--- src/rtl/addr_cmd_gen.sv ---
// Counted, back-pressure-aware address/command burst generator (sequential, stride, LFSR, fixed).
// Optional per-direction transfer counters (wr_cnt/rd_cnt) enabled by defining ADDR_CMD_GEN_STATS_EN.
module addr_cmd_gen #(
    parameter int unsigned ADDR_W    = 6,
    parameter int unsigned CNT_W     = 16,
    parameter logic [15:0] LFSR_SEED = 16'hACE1
) (
    input  logic              clk,
    input  logic              rst_n,
    input  logic              start,
    input  logic              abort,
    input  logic [1:0]        cfg_mode,
    input  logic [1:0]        cfg_wr_mode,
    input  logic [ADDR_W-1:0] cfg_base,
    input  logic [ADDR_W-1:0] cfg_stride,
    input  logic [CNT_W-1:0]  cfg_count,
    output logic              cmd_valid,
    input  logic              cmd_ready,
    output logic [ADDR_W-1:0] cmd_addr,
    output logic              cmd_wr,
    output logic              busy,
    output logic              done,
`ifdef ADDR_CMD_GEN_STATS_EN
    output logic [CNT_W-1:0]  wr_cnt,
    output logic [CNT_W-1:0]  rd_cnt,
`endif
    output logic [CNT_W-1:0]  txn_cnt
);

    typedef enum logic [1:0] {S_IDLE, S_RUN, S_DONE} state_t;
    typedef enum logic [1:0] {M_SEQ, M_STRIDE, M_LFSR, M_FIXED} addr_mode_t;
    typedef enum logic [1:0] {W_READ, W_WRITE, W_ALT, W_LFSR} wr_mode_t;

    state_t            r_state;
    addr_mode_t        r_mode;
    wr_mode_t          r_wr_mode;
    logic [ADDR_W-1:0] r_stride;
    logic [CNT_W-1:0]  r_count;
    logic [15:0]       r_lfsr;
    logic              r_valid;
    logic [ADDR_W-1:0] r_addr;
    logic              r_wr;
    logic              r_busy;
    logic              r_done;
    logic [CNT_W-1:0]  r_txn_cnt;
`ifdef ADDR_CMD_GEN_STATS_EN
    logic [CNT_W-1:0]  r_wr_cnt;
    logic [CNT_W-1:0]  r_rd_cnt;
`endif

    logic              w_xfer;
    logic              w_last;
    logic              w_lfsr_adv;
    logic [15:0]       w_lfsr_next;
    logic [15:0]       w_lfsr_upd;
    logic [ADDR_W-1:0] w_addr_next;
    logic              w_wr_next;
    logic              w_wr_first;

    assign w_xfer      = r_valid & cmd_ready;
    assign w_last      = ((r_txn_cnt + CNT_W'(1)) == r_count);
    // Shared LFSR steps once per transfer if either the address or the write flag consumes it.
    assign w_lfsr_adv  = (r_mode == M_LFSR) || (r_wr_mode == W_LFSR);
    assign w_lfsr_next = {r_lfsr[14:0], r_lfsr[15] ^ r_lfsr[13] ^ r_lfsr[12] ^ r_lfsr[10]};
    assign w_lfsr_upd  = w_lfsr_adv ? w_lfsr_next : r_lfsr;

    always_comb begin
        w_addr_next = r_addr;
        case (r_mode)
            M_SEQ:    w_addr_next = r_addr + ADDR_W'(1);
            M_STRIDE: w_addr_next = r_addr + r_stride;
            M_LFSR:   w_addr_next = w_lfsr_next[ADDR_W-1:0];
            M_FIXED:  w_addr_next = r_addr;
            default:  w_addr_next = r_addr;
        endcase
    end

    always_comb begin
        w_wr_next = 1'b0;
        case (r_wr_mode)
            W_READ:  w_wr_next = 1'b0;
            W_WRITE: w_wr_next = 1'b1;
            W_ALT:   w_wr_next = ~r_wr;
            W_LFSR:  w_wr_next = w_lfsr_next[15];
            default: w_wr_next = 1'b0;
        endcase
    end

    always_comb begin
        w_wr_first = 1'b0;
        case (wr_mode_t'(cfg_wr_mode))
            W_READ:  w_wr_first = 1'b0;
            W_WRITE: w_wr_first = 1'b1;
            W_ALT:   w_wr_first = 1'b1;
            W_LFSR:  w_wr_first = LFSR_SEED[15];
            default: w_wr_first = 1'b0;
        endcase
    end

    always_ff @(posedge clk or negedge rst_n) begin
        if (!rst_n) begin
            r_state   <= S_IDLE;
            r_mode    <= M_SEQ;
            r_wr_mode <= W_READ;
            r_stride  <= '0;
            r_count   <= '0;
            r_lfsr    <= LFSR_SEED;
            r_valid   <= 1'b0;
            r_addr    <= '0;
            r_wr      <= 1'b0;
            r_busy    <= 1'b0;
            r_done    <= 1'b0;
            r_txn_cnt <= '0;
`ifdef ADDR_CMD_GEN_STATS_EN
            r_wr_cnt  <= '0;
            r_rd_cnt  <= '0;
`endif
        end else begin
            case (r_state)
                S_IDLE: begin
                    r_done <= 1'b0;
                    if (start) begin
                        r_mode    <= addr_mode_t'(cfg_mode);
                        r_wr_mode <= wr_mode_t'(cfg_wr_mode);
                        r_stride  <= cfg_stride;
                        r_count   <= cfg_count;
                        r_lfsr    <= LFSR_SEED;
                        r_txn_cnt <= '0;
`ifdef ADDR_CMD_GEN_STATS_EN
                        r_wr_cnt  <= '0;
                        r_rd_cnt  <= '0;
`endif
                        if (cfg_count == '0) begin
                            r_state <= S_DONE;
                            r_done  <= 1'b1;
                        end else begin
                            r_state <= S_RUN;
                            r_busy  <= 1'b1;
                            r_valid <= 1'b1;
                            r_addr  <= cfg_base;
                            r_wr    <= w_wr_first;
                        end
                    end
                end

                S_RUN: begin
                    if (w_xfer) begin
                        r_txn_cnt <= r_txn_cnt + CNT_W'(1);
`ifdef ADDR_CMD_GEN_STATS_EN
                        if (r_wr) r_wr_cnt <= r_wr_cnt + CNT_W'(1);
                        else      r_rd_cnt <= r_rd_cnt + CNT_W'(1);
`endif
                    end
                    // Abort ends the burst even mid-stall; a same-cycle transfer is still counted above.
                    if (abort || (w_xfer && w_last)) begin
                        r_state <= S_DONE;
                        r_valid <= 1'b0;
                        r_busy  <= 1'b0;
                        r_done  <= 1'b1;
                    end else if (w_xfer) begin
                        r_addr <= w_addr_next;
                        r_wr   <= w_wr_next;
                        r_lfsr <= w_lfsr_upd;
                    end
                end

                S_DONE: begin
                    r_done  <= 1'b0;
                    r_state <= S_IDLE;
                end

                default: begin
                    r_state <= S_IDLE;
                    r_valid <= 1'b0;
                    r_busy  <= 1'b0;
                    r_done  <= 1'b0;
                end
            endcase
        end
    end

    assign cmd_valid = r_valid;
    assign cmd_addr  = r_addr;
    assign cmd_wr    = r_wr;
    assign busy      = r_busy;
    assign done      = r_done;
    assign txn_cnt   = r_txn_cnt;
`ifdef ADDR_CMD_GEN_STATS_EN
    assign wr_cnt    = r_wr_cnt;
    assign rd_cnt    = r_rd_cnt;
`endif

endmodule

--- config.mk ---
export PLATFORM = ihp-sg13g2
export DESIGN_NAME = addr_cmd_gen
export DESIGN_NICKNAME = d
export VERILOG_FILES = /design/src/rtl/addr_cmd_gen.sv
export SDC_FILE = /design/constraint.sdc
export NUM_CORES = 1
export LEC_CHECK = 0
export ABC_CLOCK_PERIOD_IN_PS = 3300
export BUFFER_PORTS_ARGS = -buffer_cell sg13g2_buf_2
export CORE_MARGIN = 25
export CORE_UTILIZATION = 50
export DETAILED_ROUTE_END_ITERATION = 10
export MAX_ROUTING_LAYER = Metal4
export PLACE_DENSITY = 0.72
export REMOVE_ABC_BUFFERS = 1
export SLEW_MARGIN = 0
export SYNTH_ARGS = -nofsm -noshare
export SYNTH_HDL_FRONTEND = slang
export SYNTH_SLANG_ARGS = --single-unit
--- constraint.sdc ---
create_clock -name clk -period 3.3 [get_ports clk]
set_input_delay 0.66 -clock clk [delete_from_list [all_inputs] [get_ports clk]]
set_output_delay 0.66 -clock clk [all_outputs]
set_load 0.03 [all_outputs]
==> impl_metrics.ini <==
[worst_hold_path]
hp-start = txn_cnt[13]$_DFFE_PN0P_
hold_class = register to register
min_to = txn_cnt[13]$_DFFE_PN0P_
min_delay_path_depth = 1

[place]
dpl_cell_area_sq_um = 7920
placedCellCount = 512
place_congestion = 0.602
io_buffers = 62
dp_slack_ns = 0.939
dpl.hpwl_microns = 11700

[timing]
relSlewSlack_pct = 82.2
fin_ws_ns = 0.918
post-route-min-period_ns = 2.38
drv_fanout = 1
maxSlewViolCount = 0
hold_viol = 0
skew_ns = 0.00308
tightest_slew_ns = 0.446
rsz0062_at_grt = no
fmaxAchievable_mhz = 420
min_period_over_period_pct = 72.2
setup_viol = 0

[final_layout]
fin_cells = 540
num_antenna_cells = 0
fill_cells = 810
fin_area_sq_um = 8380
final_core_util_pct = 56.6
area_growth_pct = 10.7
layout.nets = 568
drive_above_1_share_pct = 15.7

[floorplanning]
coreArea_sq_um = 14800
tapCellCount = 0
start_util_pct = 51.1
die_h_microns = 173
rows = 32
die_area_sq_um = 29900
dieWidth_microns = 173
io_pins = 63

[power_and_ir_drop]
ir_drop_mv = 8.81
finalPower_uw = 3170
leakage_uw = 0.446
p_per_area_nw_per_um2 = 378

[setup_path]
rrSetupSlack_ns = 0.92
end_kind = register
rr_worst_depth = 9
cp_max_fo = 8
regToRegEndpoint = r_lfsr[7]$_DFFE_PN1P_
startpoint_type = register
cp-startpoint = txn_cnt[5]$_DFFE_PN0P_
path_class = register to register
cp.arrival_ns = 2.60
r2r_start = txn_cnt[5]$_DFFE_PN0P_
crit_required_ns = 3.52

[grt]
grt_pass1_vias = 3565
grtUsageTotal_pct = 9.28
antenna_found_initial = 0
grt_max_degree = 17
grt_pass1_wl_microns = 23400
grt_remaining_overflow = 0

[clock_tree]
clkTransAtPathRegs_ns = 0.03
insertion_delay_ns = 0.34
cts_tree = done
cts_hold_buf = 0
cts.sinks = 69
ctsResizeCount = 0
cts_buffers = 17
htree_levels = 4
cts_buffer_depth = 2
cts_root_buffer = buf_4
postCtsSetupBuffers = 0

[routing]
wire_per_inst_microns = 27.5
routed_wl_microns = 14800
drt_iter0_drc = 199
drtAntennaViolNets = 0
routed_via_density = 6.39
num_vias = 3449
drcViolationCount = 0
dr.pass1.iters = 4

[outcome]
failed_checks = max-fanout violations
status = finished with violations

[synth]
netlist_instances = 457
avgSynthCellArea_sq_um = 16.6
syn_area_sq_um = 7570
yosys_warnings = 1
synth.distinct_cells = 35
synth_seq_cells = 69
synth-seq-area-share_pct = 44.7
synth_flop_cell = dfrbpq_1

[run]
max_cap_violations = 0
==> how the worst max path moves through the flow <==
stage / slack (ns) / cells after the start / end
3_3_place_gp: 1.05 / 9 / r_lfsr[8]$_DFFE_PN0P_
4_1_cts: 0.92 / 9 / r_lfsr[7]$_DFFE_PN1P_
2_1_floorplan: -0.29 / 5 / txn_cnt[13]$_DFFE_PN0P_
6_report: 0.92 / 9 / r_lfsr[7]$_DFFE_PN1P_
3_5_place_dp: 0.94 / 9 / r_lfsr[6]$_DFFE_PN1P_
5_1_grt: 0.74 / 9 / r_lfsr[9]$_DFFE_PN0P_
==> flip-flops by register name, summed over array words and instances (netlist names) <==
name       cells
r_mode         2
r_state        2
cmd_wr         1
cmd_addr       6
r_count       16
busy           1
txn_cnt       16
r_wr_mode      2
r_stride       6
r_lfsr        16
done           1
==> final cells by class <==
cell class | instances | area, sq um | area share, %
sequential | 69 | 3380 | 40.4
timing repair buffer | 94 | 795 | 9.49
clock inverter | 11 | 59.9 | 0.715
multi-input combinational | 327 | 3630 | 43.3
clock buffer | 17 | 392 | 4.68
inverter | 22 | 120 | 1.43
==> worst max-delay path: stages, from the launching register on <==
cell and delay (ns):
dfrbpq_1 0.25, nand4_1 0.42, nor4_2 0.38, nor2_1 0.10, o21ai_1 0.11, a221oi_1 0.12, a21o_2 0.21, nor3_2 0.21
buf_1 0.26, mux2_1 0.21
==> through the flow <==
step           hold WS, ns  setup TNS [ns]
3_5_place_dp         0.288               0
5_1_grt              0.317               0
3_3_place_gp         0.290               0
6_report             0.295               0
2_1_floorplan        0.292           -3.78
4_1_cts              0.299               0
==> layer usage <==
layer | share of wire (%) | up-vias | wire length [microns] | track usage [%]
Metal1 | - | 1798 | - | -
Metal4 | 3.0 | 0 | 442 | 0.117
Metal3 | 43 | 68 | 6360 | 10.1
Metal5 | 0 | - | 0 | -
Metal2 | 54 | 1583 | 8040 | 17.4
==> synth_stat cells (2+ instances only) <==
cell type | count | area [sq um]
dfrbpq_1 | 69 | 3380
o21ai_1 | 48 | 435
mux2_1 | 47 | 853
nor2_1 | 33 | 240
nand2_1 | 31 | 225
buf_1 | 28 | 203
a21oi_1 | 22 | 200
inv_1 | 22 | 120
xnor2_1 | 19 | 276
nand3_1 | 16 | 145
nor2b_1 | 11 | 99.8
nor4_1 | 11 | 120
nand2b_1 | 10 | 90.7
nor3_1 | 10 | 90.7
a22oi_1 | 9 | 97.6
xor2_1 | 8 | 116
or2_1 | 7 | 63.5
and2_1 | 6 | 54.4
buf_8 | 6 | 142
nand3b_1 | 6 | 76.2
nand4_1 | 6 | 65.3
a221oi_1 | 5 | 72.6
a21o_1 | 4 | 50.8
and3_1 | 4 | 50.8
and4_1 | 4 | 58.1
or3_1 | 3 | 38.1
buf_2 | 2 | 18.1
buf_4 | 2 | 29.0
nor4_2 | 2 | 43.5
==> cells by family (layout without fill, tap and decap cells) <==
logic type	count (synthesis)	count (layout)	synth area share, %
and+or+nand+nor	164	164	20.0
AOI/OAI and AO/OA	89	89	11.5
DFF	69	69	44.7
muxes	47	47	11.3
buffers and inverters	61	144	7.36
xor gates and xnor gates	27	27	5.18
==> where the power goes <==
part	internal, uW	switching [uW]	total, uW
sequential	1450	165	1620
combinational	429	505	934
clock	375	241	617
total	2260	911	3170
==> cells in the final DEF (no fill, tap or decap), types with 7 or more instances in the layout <==
master    instances
xor2_1            8
or2_1             7
nor3_1           10
buf_2            62
nand3_1          16
xnor2_1          19
a22oi_1           9
inv_1            33
nor2b_1          11
a21oi_1          22
nor4_1           11
mux2_1           47
buf_8            16
o21ai_1          48
nand2_1          31
buf_1            32
nand2b_1         10
nor2_1           33
dfrbpq_1         69
No activity file was read; power rests on OpenSTA's default activity.
